**config.mk**
```make
export PLATFORM = asap7
export DESIGN_NAME = ads1118_spi_slave
export DESIGN_NICKNAME = d
export VERILOG_FILES = /design/src/rtl/ads1118_spi_slave.sv
export SDC_FILE = /design/constraint.sdc
export NUM_CORES = 1
export LEC_CHECK = 0
export ABC_AREA = 0
export BUFFER_PORTS_ARGS = -buffer_cell BUFx2_ASAP7_75t_R
export CAP_MARGIN = 20
export CORE_MARGIN = 1.2
export CORE_UTILIZATION = 54
export CORNER = WC
export DETAILED_ROUTE_END_ITERATION = 6
export PLACE_DENSITY = 0.76
export SLEW_MARGIN = 0
export SYNTH_ARGS = -nofsm -noshare
export SYNTH_HDL_FRONTEND = slang
export SYNTH_SLANG_ARGS = --single-unit
```
**constraint.sdc**
```tcl
# times in ps, capacitances in fF
create_clock -name clk_i -period 500 [get_ports clk_i]
set_input_delay 100 -clock clk_i [delete_from_list [all_inputs] [get_ports clk_i]]
set_output_delay 100 -clock clk_i [all_outputs]
set_load 3 [all_outputs]
```
**src/rtl/ads1118_spi_slave.sv**
```systemverilog
// ADS1118-style SPI mode-1 responder; SCLK/CS_n/MOSI oversampled in clk.
// Shifts the held conversion word out on MISO while the config word comes in.
//
// Ports:
//   clk_i, rst_i          system clock, sync active-high reset
//   sclk_i, cs_n_i, mosi_i  async SPI pins from the master
//   miso_o, miso_oe_o     DOUT/DRDY and its tristate enable
//   adc_data_i/adc_valid_i  local conversion word and capture strobe
//   data_ready_o          hold register has an unread word
//   cfg_o, cfg_update_o   accepted config word and its write pulse
//   frame_done_o          16th falling SCLK edge seen
//   frame_err_o           cs_n rose with 1..15 bits received

module ads1118_spi_slave #(
  parameter int unsigned SYNC_STAGES = 2,
  parameter logic [15:0] CFG_RESET   = 16'h058B
) (
  input  logic        clk_i,
  input  logic        rst_i,
  input  logic        sclk_i,
  input  logic        cs_n_i,
  input  logic        mosi_i,
  output logic        miso_o,
  output logic        miso_oe_o,
  input  logic [15:0] adc_data_i,
  input  logic        adc_valid_i,
  output logic        data_ready_o,
  output logic [15:0] cfg_o,
  output logic        cfg_update_o,
  output logic        frame_done_o,
  output logic        frame_err_o
);

  typedef enum logic [1:0] {
    ST_IDLE,
    ST_ARMED,
    ST_SHIFT,
    ST_DONE
  } state_e;

  state_e state_q, state_d;

  logic [SYNC_STAGES-1:0] sclk_sync_q;
  logic [SYNC_STAGES-1:0] cs_sync_q;
  logic [SYNC_STAGES-1:0] mosi_sync_q;
  logic                   sclk_prev_q;
  logic                   cs_prev_q;

  logic sclk_s, cs_s, mosi_s;
  logic cs_fall, cs_rise, cs_edge;
  logic sclk_rise, sclk_fall;

  logic [4:0]  cnt_q;
  logic [14:0] rx_q;
  logic [15:0] rx_nxt;
  logic [14:0] tx_q;
  logic        miso_bit_q;
  logic [15:0] hold_q;
  logic        ready_q;
  logic        take_q;
  logic [15:0] cfg_q;
  logic        upd_q, done_q, err_q;
  logic        nop_ok;

  logic snap, shift_tx, shift_rx;
  logic complete, abort;

  // Synchronisers carry no reset: a reset must not fabricate
  // pin edges, otherwise a held-low cs_n would re-arm mid-frame.
  always_ff @(posedge clk_i) begin
    sclk_sync_q <= {sclk_sync_q[SYNC_STAGES-2:0], sclk_i};
    cs_sync_q   <= {cs_sync_q[SYNC_STAGES-2:0], cs_n_i};
    mosi_sync_q <= {mosi_sync_q[SYNC_STAGES-2:0], mosi_i};
    sclk_prev_q <= sclk_s;
    cs_prev_q   <= cs_s;
  end

  assign sclk_s = sclk_sync_q[SYNC_STAGES-1];
  assign cs_s   = cs_sync_q[SYNC_STAGES-1];
  assign mosi_s = mosi_sync_q[SYNC_STAGES-1];

  assign cs_fall = cs_prev_q & ~cs_s;
  assign cs_rise = ~cs_prev_q & cs_s;
  assign cs_edge = cs_fall | cs_rise;

  // A chip-select edge in the same cycle swallows the SCLK edge.
  assign sclk_rise = ~sclk_prev_q & sclk_s & ~cs_edge;
  assign sclk_fall = sclk_prev_q & ~sclk_s & ~cs_edge;

  assign rx_nxt = {rx_q, mosi_s};
  assign nop_ok = (rx_nxt[2:1] == 2'b01);

  // State register
  always_ff @(posedge clk_i) begin
    if (rst_i) begin
      state_q <= ST_IDLE;
    end else begin
      state_q <= state_d;
    end
  end

  // Next-state logic
  always_comb begin
    state_d = state_q;
    unique case (state_q)
      ST_IDLE: begin
        if (cs_fall) state_d = ST_ARMED;
      end
      ST_ARMED: begin
        if (cs_rise) begin
          state_d = ST_IDLE;
        end else if (sclk_rise) begin
          state_d = ST_SHIFT;
        end
      end
      ST_SHIFT: begin
        if (cs_rise) begin
          state_d = ST_IDLE;
        end else if (sclk_fall && cnt_q == 5'd15) begin
          state_d = ST_DONE;
        end
      end
      ST_DONE: begin
        if (cs_rise) state_d = ST_IDLE;
      end
    endcase
  end

  // Output and datapath-control logic
  always_comb begin
    miso_o    = 1'b0;
    miso_oe_o = 1'b0;
    snap      = 1'b0;
    shift_tx  = 1'b0;
    shift_rx  = 1'b0;
    complete  = 1'b0;
    abort     = 1'b0;
    unique case (state_q)
      ST_IDLE: begin
        miso_oe_o = 1'b0;
      end
      ST_ARMED: begin
        miso_oe_o = 1'b1;
        miso_o    = ~ready_q;
        snap      = sclk_rise;
      end
      ST_SHIFT: begin
        miso_oe_o = 1'b1;
        miso_o    = miso_bit_q;
        shift_tx  = sclk_rise;
        shift_rx  = sclk_fall;
        complete  = sclk_fall && (cnt_q == 5'd15);
        abort     = cs_rise && (cnt_q != 5'd0);
      end
      ST_DONE: begin
        miso_oe_o = 1'b1;
      end
    endcase
  end

  // Datapath
  always_ff @(posedge clk_i) begin
    if (rst_i) begin
      cnt_q      <= '0;
      rx_q       <= '0;
      tx_q       <= '0;
      miso_bit_q <= 1'b0;
      hold_q     <= '0;
      ready_q    <= 1'b0;
      take_q     <= 1'b0;
      cfg_q      <= CFG_RESET;
      upd_q      <= 1'b0;
      done_q     <= 1'b0;
      err_q      <= 1'b0;
    end else begin
      done_q <= complete;
      err_q  <= abort;
      upd_q  <= complete & nop_ok;

      if (complete && nop_ok) begin
        cfg_q <= {rx_nxt[15:1], 1'b1};
      end

      if (state_q == ST_IDLE) begin
        cnt_q <= '0;
        rx_q  <= '0;
      end else if (shift_rx) begin
        rx_q <= rx_nxt[14:0];
        if (cnt_q != 5'd16) cnt_q <= cnt_q + 5'd1;
      end

      // tx_q keeps the bits still to send; zeros fill in
      // so rises past the 16th drive 0.
      if (snap) begin
        tx_q       <= hold_q[14:0];
        miso_bit_q <= hold_q[15];
      end else if (shift_tx) begin
        tx_q       <= {tx_q[13:0], 1'b0};
        miso_bit_q <= tx_q[14];
      end

      // take_q: the word snapshotted for this frame is still
      // the one in hold. A newer word stays pending.
      if (snap) begin
        take_q <= ~adc_valid_i;
      end else if (adc_valid_i) begin
        take_q <= 1'b0;
      end

      if (adc_valid_i) begin
        hold_q  <= adc_data_i;
        ready_q <= 1'b1;
      end else if (complete && take_q) begin
        ready_q <= 1'b0;
      end
    end
  end

  assign data_ready_o = ready_q;
  assign cfg_o        = cfg_q;
  assign cfg_update_o = upd_q;
  assign frame_done_o = done_q;
  assign frame_err_o  = err_q;

endmodule
```
### Word-level counts from Yosys, hierarchy flattened

Index checks and enable logic that the tools add are counted.

| word-level totals | value |
|---|---|
| register bits | 82 |
| logic and storage cells | 79 |

| cells by class | value |
|---|---|
| $add $sub $neg | 1 |
| eq/ne operators | 10 |
| muxes and demuxes | 21 |
| bitwise operators | 16 |
| reduce and logical (&&, ||, !) cells | 14 |

Operators by type and width:

| cell | count |
|---|---|
| two-way mux 15 bit | 2 |
| two-way mux 2 bit | 6 |
| two-way mux 1 bit | 10 |
| inverter 1 bit | 8 |
| one-hot mux 2 bit (4 select lines) | 1 |
| AND 1 bit | 7 |
| inequality test 3 bit (second input constant) | 2 |
| nonzero test 2 bit | 3 |
| adder 5 x 1 -> 5 bit (second input constant) | 1 |
| == test 5 x 4 -> 1 bit (second input constant) | 1 |
| inequality test 5 bit (second input constant) | 1 |
| nonzero test 5 bit | 1 |
| == test 2 x 1 -> 1 bit (second input constant) | 2 |
| == test 2 bit (second input constant) | 2 |
| logical AND 1 bit | 4 |
| inequality test 2 bit (second input constant) | 2 |
| one-hot mux 1 bit (2 select lines) | 2 |
| AND reduction 4 bit | 1 |
| OR reduction 2 bit | 2 |
| OR reduction 3 bit | 1 |
| zero test 2 bit | 1 |
| AND reduction 2 bit | 1 |
| bitwise OR 1 bit | 1 |

### Longest topological paths before layout

Gate-level depths: netlist (run 1).

| logic depth | value |
|---|---|
| depth after elaboration | 10 |
| gate-level depth with buffers | 7 |

### Least setup slack after synthesis (run 1)

Ideal clock, no wire load.

| path | value |
|---|---|
| path kind | register to register |
| start | reg cs_prev_q |
| end | reg cnt_q[3] |
| library setup time | 27.6 ps |
| arrival | 410.9 ps |
| required time | 472.4 ps |
| setup slack | 61.6 ps |
| cell stages (with the launch flop) | 7 |
| path buffers | 1 |
| clock period less this slack | 438.4 ps |
| cell sequence | DFFHQNx1 -> XOR2x1 -> OR5x1 -> BUFx3 -> OR4x1 -> XOR2x2 -> AND2x4 |

| between the ends | value |
|---|---|
| word-level cells in the longest chain between the ends | 7 |
| elaborated cells between the ends (all ways) | 8 |
| classes of those cells | mux: 1; bitwise: 6; reduce/logical: 1 |

Ends and longest elaborated chain:

| item | RTL line | text |
|---|---|---|
| start: declaration | 47 | `logic cs_prev_q;` |
| start signal: assignment | 75 | `cs_prev_q <= cs_s;` |
| inverter 1 bit | 83 | `assign cs_rise = ~cs_prev_q & cs_s;` |
| AND 1 bit | 83 |  |
| bitwise OR 1 bit (*) | 84 | `assign cs_edge = cs_fall \| cs_rise;` |
| inverter 1 bit (*) | 88 | `assign sclk_fall = sclk_prev_q & ~sclk_s & ~cs_edge;` |
| AND 1 bit (*) | 88 |  |
| two-way mux 1 bit (*) | 138 | `unique case (state_q)` |
| AND reduction 2 bit (no source line) (*) | -- |  |
| end signal: assignment | 189 | `if (cnt_q != 5'd16) cnt_q <= cnt_q + 5'd1;` |
| end: declaration | 53 | `logic [4:0] cnt_q;` |

Every way passes the cells marked *; elsewhere a longest branch is shown, timed or not.
A chain may end at the register's enable or synchronous reset.

### Worst setup path after layout (run 1)

| path | value |
|---|---|
| start | reg state_q[0] |
| end | out miso_o |

| between the ends | value |
|---|---|
| word-level cells in the longest chain between the ends | 2 |
| elaborated cells between the ends (all ways) | 3 |
| classes of those cells | eq/ne: 2; mux: 1 |

Ends and longest elaborated chain:

| item | RTL line | text |
|---|---|---|
| start: declaration | 41 | `state_e state_q, state_d;` |
| start signal: assignment | 98 | `state_q <= state_d;` |
| == test 2 bit or == test 2 x 1 -> 1 bit (tied branches) | 138 |  |
| one-hot mux 1 bit (2 select lines) (*) | 138 |  |
| end: declaration | 23 | `output logic miso_o,` |

Marked as above.

==> qor_table.md, run 1 <==
| Parameter | Value | Unit |
|:---|:---|:---|
| Result of the run | finished, final reports clean | - |
| Top cell type by total area after synthesis | DFFHQNx1_ASAP7_75t_R | - |
| Number of global-route vias before repair | 2,916 | - |
| Adder-Cell Fraction of Synth Area | 0 | % |
| Residual overflow from global routing | 0 | - |
| Number of nets in the finished design | 410 | - |
| Core outline area | 91.34 | sq um |
| Number of stages on the worst hold path | 2 | - |
| Number of diodes | 0 | - |
| Hold path startpoint | sclk_i | - |
| Vias/cell | 6.711 | - |
| Total Die Area | 147.1 | sq um |
| Worst-case vdd ir drop | 0.001372 | V |
| Chip height | 12.13 | um |
| Global-route wire length before repair | 1284 | um |
| Top area cells in the synthesized netlist | DFFHQNx1_ASAP7_75t_R, OA211x2_ASAP7_75t_R, BUFx2_ASAP7_75t_R, NAND2x1_ASAP7_75t_R, OAI21x1_ASAP7_75t_R | - |
| M2 usage | 14.69 | % |
| CTS tree | built | - |
| GRT M4 Usage | 2.167 | % |
| Final worst hold slack | 22.83 | ps |
| Final Max Slew Viols | 0 | - |
| Wire length per cell after detailed routing | 1.683 | um |
| WP data arrival | 384 | ps |
| Yosys top cell area share | 46.79 | % |
| Post-DP HPWL | 554.4 | um |
| Placed Instance Area | 52.62 | sq um |
| Vias after detailed routing | 3,094 | - |
| Accumulated negative setup slack | 0 | ps |
| Combined global-route utilization of all metal layers | 6.554 | % |
| Count of distinct cell types in the synthesized netlist | 36 | - |
| Clk sinks | 82 | - |
| Post-layout min period | 484.0 | ps |
| Hold violation count in the final report | 0 | - |
| Postcts setup bufs | 0 | - |
| Final weighted congestion in routability-driven placement | 0.5510 | - |
| Boundary Pins | 44 | - |
| RSZ-0062 raised after global routing | false | - |
| Launch instance of the worst register-to-register path | cs_prev_q$_DFF_P_ | - |
| Count of input and output buffers | 42 | - |
| Most instantiated flip-flop cell in the synthesis netlist | DFFHQNx1_ASAP7_75t_R | - |
| Number of nets in the synthesized netlist | 401 | - |
| End of the worst register-to-register path | cnt_q[3]$_SDFFE_PP0P_ | - |
| Fraction of registers with async set/reset | 0 | % |
| Share of post-route cells with drive strength above 1 | 37.34 | % |
| Type of the setup path with the least slack | register to output port | - |
| Simple-gate portion of the synthesized area | 18.60 | % |
| Max Cap Violations | 0 | - |
| Worst setup EP type | output port | - |
| Main combinational cell family by area after synthesis | compound AO/OA/AOI/OAI gates | - |
| Cell at the root of the clock tree | BUFx2_ASAP7_75t_R | - |
| CTS Buffer Depth | 2 | - |
| Flip-flop and latch count after synthesis | 82 | - |
| Row Count | 35 | - |
| Detailed router's first-iteration violation count | 135 | - |
| Cell Area, Synth | 51.10 | sq um |
| Number of H-tree levels | 3 | - |
| Final Cycle Share | 96.81 | % |
| Power density over the cells | 4709 | mW/mm^2 |
| Least-Margin Pin Slew | 204.6 | ps |
| Final std cell area, no fill | 54.05 | sq um |
| Number of setup violations in the final report | 0 | - |
| Detailed-router iteration count before antenna repair | 4 | - |
| Post-route ant nets | 0 | - |
| Worst EP required | 400 | ps |
| Initial standard-cell utilization of the core | 55.95 | % |
| Number of remaining DRC errors | 0 | - |
| Worst-path clk slew | 54 | ps |
| Crit Path Max Fanout | 7 | - |
| List of most frequent post-synthesis cells | DFFHQNx1_ASAP7_75t_R, BUFx2_ASAP7_75t_R, INVx1_ASAP7_75t_R, NAND2x1_ASAP7_75t_R, OA211x2_ASAP7_75t_R | - |
| Setup clock skew after layout | 10.09 | ps |
| Yosys Warn Count | 1 | - |
| Leakage Power | 674.8 | nW |
| Layout fillers | 484 | - |
| M3 routing resource usage after global routing | 12.26 | % |
| Total clock buffers created by CTS | 9 | - |
| Syn_area_per_cell | 0.1348 | sq um |
| Xor/xnor share of the synthesized area | 1.341 | % |
| Relative max-transition margin | 36.05 | % |
| Highest achievable clock rate | 2066 | MHz |
| Dominant cell by count in the synthesized netlist | DFFHQNx1_ASAP7_75t_R | - |
| Number of instances in the synthesized netlist | 379 | - |
| Register-to-register setup slack | 39 | ps |
| Clock latency at the later pin of the worst-skew pair | 100 | ps |
| Proportion of synthesized chip area in sequential cells | 46.79 | % |
| Pin count of the biggest net entering global routing | 34 | - |
| P&R area growth vs syn | 5.763 | % |
| Worst Setup Start Kind | register | - |
| Synthesized-area fraction occupied by ao, oa, aoi and oai cells | 21.11 | % |
| Final core utilization | 59.17 | % |
| Sink of the worst hold path | sclk_sync_q[0]$_DFF_P_ | - |
| Total Routed Length | 776 | um |
| Die span in x | 12.13 | um |
| Most Used Layer, Global Route | M2 | - |
| Number of cells on the worst reg-to-reg path | 5 | - |
| Min-Delay Path Class | input port to register | - |
[state kept, by name, indices dropped and copies added (netlist names), 5 cells and up]
name / flops
hold_q: 16
rx_q: 15
tx_q: 15
cfg_o: 15
cnt_q: 5
[how the worst max path moves through the flow]
stage	start	end	cells past startpoint
final	state_q[0]$_SDFFE_PP0P_	miso_o	4
after CTS	state_q[0]$_SDFFE_PP0P_	miso_o	4
after floorplan	cs_prev_q$_DFF_P_	cnt_q[3]$_SDFFE_PP0P_	6
after detailed placement	cs_prev_q$_DFF_P_	cnt_q[3]$_SDFFE_PP0P_	5
after global placement	state_q[0]$_SDFFE_PP0P_	cnt_q[3]$_SDFFE_PP0P_	5
after global routing	state_q[0]$_SDFFE_PP0P_	miso_o	4
[per-layer routing]
layer  wire [um]  share of wire (%)
M2           309                 40
M3           361                 47
M4            64                8.2
M5            40                5.2
M6             0                  0
M7             0                  0
[critical path, stage by stage, from the launching register on]
cell and delay [ps]:
DFFHQNx2_ASAP7_75t_R 130, INVx2_ASAP7_75t_R 42, AND2x2_ASAP7_75t_R 43, AO22x1_ASAP7_75t_R 35, BUFx2_ASAP7_75t_R 37
[layout by cell type, fill, tap and decap left out, types with 2 or more instances in the layout]
| master | netlist | routed |
|---|---|---|
| DFFHQNx1_ASAP7_75t_R | 82 | 81 |
| BUFx2_ASAP7_75t_R | 47 | 63 |
| INVx1_ASAP7_75t_R | 44 | 43 |
| NAND2x1_ASAP7_75t_R | 35 | 35 |
| OA211x2_ASAP7_75t_R | 34 | 34 |
| AND2x2_ASAP7_75t_R | 22 | 22 |
| OR3x1_ASAP7_75t_R | 18 | 18 |
| OAI21x1_ASAP7_75t_R | 18 | 18 |
| AO21x1_ASAP7_75t_R | 17 | 17 |
| AO22x2_ASAP7_75t_R | 6 | 6 |
| AND3x1_ASAP7_75t_R | 4 | 4 |
| AOI22x1_ASAP7_75t_R | 4 | 4 |
| OAI22x1_ASAP7_75t_R | 4 | 4 |
| OA21x2_ASAP7_75t_R | 4 | 4 |
| OR4x1_ASAP7_75t_R | 3 | 3 |
| NOR2x1_ASAP7_75t_R | 3 | 3 |
| AND5x1_ASAP7_75t_R | 3 | 3 |
| OR5x1_ASAP7_75t_R | 3 | 3 |
| INVx2_ASAP7_75t_R | 1 | 2 |
| AO22x1_ASAP7_75t_R | 2 | 2 |
| XNOR2x1_ASAP7_75t_R | 2 | 2 |
| OR2x2_ASAP7_75t_R | 2 | 2 |
| AND2x4_ASAP7_75t_R | 2 | 2 |
| INVx3_ASAP7_75t_R | 0 | 2 |
[stage by stage]
stage	setup slack [ps]	total power [mW]	instances
floorplan	61.55	0.1841	379
global placement	58.29	0.1859	444
detailed placement	50.59	0.1862	444
CTS	2.113	0.2557	461
global route	0.4783	0.2621	461
finish	15.96	0.2545	461
[report_power, final]
group | internal, mW | switching, mW | leakage, nW
Sequential | 0.155 | 0.00308 | 221
Clock | 0.0264 | 0.0480 | 17.7
Combinational | 0.0101 | 0.0115 | 436
[final cells by class]
type / instances / area, sq um / area share (%)
Sequential cell: 82 / 23.93 / 44.27
Multi-Input combinational cell: 196 / 20.98 / 38.82
Timing Repair Buffer: 53 / 3.864 / 7.149
Tap cell: 70 / 2.041 / 3.777
Inverter: 45 / 1.997 / 3.696
Clock buffer: 12 / 1.050 / 1.942
Clock inverter: 2 / 0.1458 / 0.2698
Tie cell: 1 / 0.04374 / 0.08093
[cells by family (layout without fill, tap and decap cells)]
kind of cell | count (synthesis) | count (layout)
flops | 82 | 82
other cells | 1 | 1
xor+xnor | 4 | 4
compound gates | 92 | 92
simple gates | 100 | 100
buf+inv | 100 | 112
[timing repair]
item | CTS | global route
hold buffers | 3 | 0
hold endpoints to repair | 3 | 0
setup endpoints to repair | 0 | 1
gates resized for setup | 0 | 1
Note: power is estimated with default switching activity, not from simulation.
==> run 2, diff against run 1 <==
--- a/constraint.sdc
+++ b/constraint.sdc
@@ -4,2 +4,2 @@
 set_output_delay 100 -clock clk_i [all_outputs]
-set_load 3 [all_outputs]
+set_load 5 [all_outputs]
==> run 2 against run 1 <==
Effect of this change: clock-buffer cell count is the same; cell count rose by 0.65%; critical path type unchanged; first-iteration DRC count is the same; flip-flop and latch count did not move; maximum frequency grew 5.4%; utilization rose by 0.22 points; sequential power is essentially flat; via count increased by 0.29%; sequential share of layout area shrank 0.19 points; global-route usage barely moved; non-clock buffer count up 3; power rose by 0.71%.
==> qor_table.md, run 2 (synthesis gave the netlist of run 1 again) <==
| Parameter | Value | Unit | Change |
|:---|:---|:---|:---|
| Result of the run | finished, final reports clean | - |  |
| P&R area growth vs syn | 6.162 | % |  |
| Leading cell types in the layout, fill and taps excluded | DFFHQNx1_ASAP7_75t_R, BUFx2_ASAP7_75t_R, INVx1_ASAP7_75t_R, NAND2x1_ASAP7_75t_R, OA211x2_ASAP7_75t_R | - |  |
| M2 Routed Length | 314 | um | +1.6% |
| Final worst hold slack | 23.08 | ps | +0.2570 ps |
| Sum of M4 wire segment lengths after detailed routing | 65 | um | +1.6% |
| Worst EP required | 400 | ps | about the same |
| Worst setup EP type | output port | - |  |
| CTS Buffer Depth | 2 | - | unchanged |
| Detailed-router iteration count before antenna repair | 3 | - | -1 |
| Vias/cell | 6.688 | - | -0.36% |
| Number of global-route vias before repair | 2,943 | - | +0.93% |
| Worst-path clk slew | 54 | ps | about the same |
| Register-to-register setup slack | 41 | ps | +2 ps |
| Most common library cell in the layout ignoring fill and taps | DFFHQNx1_ASAP7_75t_R | - |  |
| Worst-case vdd ir drop | 0.001383 | V | +0.80% |
| WP data arrival | 359 | ps | -25 ps |
| Max Cap Violations | 0 | - | unchanged |
| Hold violation count in the final report | 0 | - | unchanged |
| Post-layout min period | 459.4 | ps | -24.63 ps |
| Number of flip-flops under the largest register name | 16 | - | unchanged |
| Type of the setup path with the least slack | register to output port | - |  |
| Row Count | 35 | - | unchanged |
| Number of H-tree levels | 3 | - | unchanged |
| Number of nets in the finished design | 413 | - | +0.73% |
| Final std cell area, no fill | 54.25 | sq um | +0.38% |
| Initial standard-cell utilization of the core | 55.95 | % | unchanged |
| Global-route wire length before repair | 1293 | um | +0.70% |
| Post-route ant nets | 0 | - | unchanged |
| CTS tree | built | - |  |
| Chip height | 12.13 | um | unchanged |
| Least-Margin Pin Slew | 205.0 | ps | +0.3511 ps |
| Final weighted congestion in routability-driven placement | 0.5510 | - | unchanged |
| Final Cycle Share | 91.88 | % | -4.9 points |
| Worst Setup Start Kind | register | - |  |
| Clock latency at the later pin of the worst-skew pair | 99 | ps | about the same |
| Leakage Power | 677.7 | nW | +0.43% |
| Total clock buffers created by CTS | 9 | - | unchanged |
| Min setup slack post-route | 40.59 | ps | +24.63 ps |
| Count of input and output buffers | 42 | - | unchanged |
| Relative max-transition margin | 35.94 | % | -0.11 points |
| Post-DP HPWL | 554.4 | um | unchanged |
| Power after layout | 256.3 | uW | +0.71% |
| Number of remaining DRC errors | 0 | - | unchanged |
| RSZ-0062 raised after global routing | false | - |  |
| Total Die Area | 147.1 | sq um | unchanged |
| Total length of routed M3 wires | 360 | um | -0.28% |
| Accumulated negative setup slack | 0 | ps | unchanged |
| Number of diodes | 0 | - | unchanged |
| Pre-CTS setup slack | 50.59 | ps | unchanged |
| Combined global-route utilization of all metal layers | 6.596 | % | +0.042 points |
| Crit Path Max Fanout | 5 | - | -2 |
| Total Routed Length | 781 | um | +0.64% |
| Final Max Slew Viols | 0 | - | unchanged |
| Final core utilization | 59.39 | % | +0.22 points |
| DP Cell Count | 444 | - | unchanged |
| Wire length per cell after detailed routing | 1.683 | um | about the same |
| Post-route non-filler standard cell count | 464 | - | +0.65% |
| Min-Delay Path Class | input port to register | - |  |
| Residual overflow from global routing | 0 | - | unchanged |
| Total of cells resized after clock tree synthesis | 0 | - | unchanged |
| Boundary Pins | 44 | - | unchanged |
| Cell at the root of the clock tree | BUFx2_ASAP7_75t_R | - |  |
| Largest register by flop count | hold_q | - |  |
| Highest achievable clock rate | 2177 | MHz | +5.4% |
| Setup clock skew after layout | 9.762 | ps | -0.3238 ps |
| Number of setup violations in the final report | 0 | - | unchanged |
| Vias after detailed routing | 3,103 | - | +0.29% |
| Pin count of the biggest net entering global routing | 34 | - | unchanged |
| Die span in x | 12.13 | um | unchanged |
| Core outline area | 91.34 | sq um | unchanged |
| Placed Instance Area | 52.62 | sq um | unchanged |
| Clk sinks | 82 | - | unchanged |
| Share of post-route cells with drive strength above 1 | 37.56 | % | +0.22 points |
| Power density over the cells | 4725 | mW/mm^2 | +0.34% |
| Detailed router's first-iteration violation count | 135 | - | unchanged |
run 2: path summary, 6_finish.rpt:
path	startpoint	to	depth (start not counted)
worst max-delay path	state_q[1]$_SDFFE_PP0P_	miso_o	4
worst min-delay path	sclk_i	sclk_sync_q[0]$_DFF_P_	2
worst max register to register	cs_prev_q$_DFF_P_	cnt_q[3]$_SDFFE_PP0P_	5
worst min register to register	mosi_sync_q[0]$_DFF_P_	mosi_sync_q[1]$_DFF_P_	1
run 2: routing by layer:
metal / part of all wire (%) / vias to the layer above / GRT usage (%)
M2: 40 / 1658 / 14.66
M7: 0 / - / 0
M4: 8.3 / 36 / 2.167
M5: 5.1 / 2 / 3.198
M3: 46 / 152 / 12.46
M1: - / 1255 / -
M6: 0 / 0 / 0
run 2: worst max-delay path, cell delays in order, from the launching register on:
cell,delay (ps)
DFFHQNx1_ASAP7_75t_R,90
BUFx2_ASAP7_75t_R,47
AND2x2_ASAP7_75t_R,39
AO22x1_ASAP7_75t_R,42
BUFx2_ASAP7_75t_R,43
run 2: area by class of cell:
| cell class | instances | area, sq um |
|---|---|---|
| clock inverters | 2 | 0.1458 |
| fillers | 481 | 37.09 |
| clock buffers | 12 | 1.050 |
| repair buffers | 56 | 4.082 |
| inverters | 45 | 1.997 |
| multi-input cells | 196 | 20.98 |
| flip-flops and latches | 82 | 23.91 |
| well taps | 70 | 2.041 |
| tie cells | 1 | 0.04374 |
run 2: report_power, final:
part	switching (mW)	internal, mW
clock	0.0483	0.0264
combinational	0.0128	0.0109
sequential	0.00258	0.155
run 2: what timing repair did:
action / CTS / global route
hold endpoints to repair: 3 / 0
hold buffers: 3 / 0
setup buffers: 3 / 0
endpoints found under the setup margin: 1 / 0
==> run 3, diff against run 2 <==
- PLACE_DENSITY: 0.76 -> 0.79
- SLEW_MARGIN: 0 -> 20
==> run 3 against run 2 <==
Effect of this change: register-to-register slack worse by 4 ps; die area unchanged; maximum frequency down 4.6%; routed wire length down 4.5%; sequential power about the same; design area up 2.0%; global-route usage down 0.19 points; first-iteration DRC count down 29%; flip-flop and latch count unchanged.
==> qor_table.md, run 3 (synthesis gave the netlist of run 1 again) <==
| Parameter | Value | Unit | Change |
|:---|:---|:---|:---|
| Residual overflow from global routing | 0 | - | unchanged |
| Number of setup violations in the final report | 0 | - | unchanged |
| Hold violation count in the final report | 0 | - | unchanged |
| Vias/cell | 6.530 | - | -2.4% |
| Min-Delay Path Class | input port to register | - |  |
| Worst-case vdd ir drop | 0.001688 | V | +22% |
| Crit Path Max Fanout | 4 | - | -1 |
| Total clock buffers created by CTS | 9 | - | unchanged |
| Clk sinks | 82 | - | unchanged |
| Row Count | 35 | - | unchanged |
| RSZ-0062 raised after global routing | false | - |  |
| Power after layout | 284.5 | uW | +11% |
| Total length of routed M3 wires | 341 | um | -5.3% |
| Hold path startpoint | cs_n_i | - |  |
| Count of input and output buffers | 42 | - | unchanged |
| Detailed router's first-iteration violation count | 96 | - | -29% |
| Highest achievable clock rate | 2077 | MHz | -4.6% |
| Wire length per cell after detailed routing | 1.601 | um | -4.9% |
| Clock latency at the later pin of the worst-skew pair | 105 | ps | +6 ps |
| Combined global-route utilization of all metal layers | 6.404 | % | -0.19 points |
| Accumulated negative setup slack | 0 | ps | unchanged |
| WP data arrival | 382 | ps | +22 ps |
| Largest register by flop count | hold_q | - |  |
| Post-DP HPWL | 527.7 | um | -4.8% |
| Number of H-tree levels | 3 | - | unchanged |
| Boundary Pins | 44 | - | unchanged |
| Final Max Slew Viols | 0 | - | unchanged |
| Total Routed Length | 746 | um | -4.5% |
| Setup clock skew after layout | 11.48 | ps | +1.722 ps |
| Worst-path clk slew | 68 | ps | +14 ps |
| Detailed-router iteration count before antenna repair | 2 | - | -1 |
| Final worst hold slack | 13.65 | ps | -9.428 ps |
| Post-route non-filler standard cell count | 466 | - | +0.43% |
| Power density over the cells | 5140 | mW/mm^2 | +8.8% |
| Number of nets in the finished design | 413 | - | unchanged |
| Share of post-route cells with drive strength above 1 | 37.88 | % | +0.32 points |
| Max Cap Violations | 0 | - | unchanged |
| CTS tree | built | - |  |
| Number of flip-flops under the largest register name | 16 | - | unchanged |
| Total Die Area | 147.1 | sq um | unchanged |
| Pin count of the biggest net entering global routing | 34 | - | unchanged |
| Core outline area | 91.34 | sq um | unchanged |
| Final Cycle Share | 96.30 | % | +4.4 points |
| CTS Buffer Depth | 2 | - | unchanged |
| Final core utilization | 60.59 | % | +1.2 points |
| Chip height | 12.13 | um | unchanged |
| Least-Margin Pin Slew | 202.9 | ps | -2.107 ps |
| M2 Routed Length | 315 | um | +0.32% |
| Result of the run | finished, final reports clean | - |  |
| Number of diodes | 0 | - | unchanged |
| P&R area growth vs syn | 8.302 | % |  |
| Worst EP required | 400 | ps | about the same |
| Relative max-transition margin | 36.60 | % | +0.66 points |
| Post-layout min period | 481.5 | ps | +22.10 ps |
| Crit. Startpoint | state_q[0]$_SDFFE_PP0P_ | - |  |
| Placed Instance Area | 52.69 | sq um | +0.14% |
| Post-route ant nets | 0 | - | unchanged |
| Worst setup EP type | output port | - |  |
| Vias after detailed routing | 3,043 | - | -1.9% |
| Leading cell types in the layout, fill and taps excluded | DFFHQNx1_ASAP7_75t_R, BUFx2_ASAP7_75t_R, INVx1_ASAP7_75t_R, NAND2x1_ASAP7_75t_R, OA211x2_ASAP7_75t_R | - |  |
| Launch instance of the worst register-to-register path | cs_prev_q$_DFF_P_ | - |  |
| Most common library cell in the layout ignoring fill and taps | DFFHQNx1_ASAP7_75t_R | - |  |
| Number of remaining DRC errors | 0 | - | unchanged |
| Type of the setup path with the least slack | register to output port | - |  |
| Initial standard-cell utilization of the core | 55.95 | % | unchanged |
| Die span in x | 12.13 | um | unchanged |
| Global-route wire length before repair | 1273 | um | -1.5% |
| Cell at the root of the clock tree | BUFx2_ASAP7_75t_R | - |  |
| Min setup slack post-route | 18.49 | ps | -22.10 ps |
| Worst Setup Start Kind | register | - |  |
| Sum of M4 wire segment lengths after detailed routing | 55 | um | -15% |
| Final weighted congestion in routability-driven placement | 0.5654 | - | +2.6% |
| Final std cell area, no fill | 55.35 | sq um | +2.0% |
| Leakage Power | 694.9 | nW | +2.5% |
| Pre-CTS setup slack | 52.85 | ps | +2.263 ps |
| DP Cell Count | 445 | - | +0.23% |
| Number of global-route vias before repair | 2,984 | - | +1.4% |
run 3: worst paths after layout:
path                            endpoint  slack [ps]  depth (start not counted)
hold / removal      cs_sync_q[0]$_DFF_P_          14                          2
setup / recovery                  miso_o          18                          4
setup reg to reg   cnt_q[3]$_SDFFE_PP0P_          36                          5
hold reg to reg   mosi_sync_q[1]$_DFF_P_          61                          1
run 3: what timing repair did:
item                                    4_1_cts  5_1_grt
endpoints found under the setup margin        1        1
endpoints found under the hold margin         3        0
hold buffers                                  3        0
pin swaps                                     0        0
setup buffers                                 1        1
resized for setup                             0        1
run 3: report_power, final:
part / total, mW / internal, mW / switching, mW
clock network: 0.103 / 0.0435 / 0.0593
registers: 0.158 / 0.155 / 0.00267
logic: 0.0238 / 0.0108 / 0.0125
total: 0.284 / 0.209 / 0.0745
run 3: area by class of cell:
type	instances	area [sq um]
inverters	45	1.997
fillers	470	36.00
flip-flops and latches	82	23.91
well taps	70	2.041
clock buffers	11	1.298
clock inverters	5	0.9769
repair buffers	56	4.097
multi-input cells	196	20.98
tie cells	1	0.04374
run 3: per-layer routing:
layer / vias to the layer above / part of all wire [%] / GRT usage [%]
M1: 1257 / - / -
M2: 1624 / 42 / 14.77
M3: 128 / 46 / 11.70
M4: 34 / 7.4 / 2.274
M5: 0 / 4.4 / 2.867
M6: 0 / 0 / 0
M7: - / 0 / 0
run 3: critical path: stages, from the launching register on:
cell and delay, ps:
DFFHQNx1_ASAP7_75t_R 113, BUFx3_ASAP7_75t_R 45, AND2x2_ASAP7_75t_R 34, AO22x1_ASAP7_75t_R 43, BUFx2_ASAP7_75t_R 44
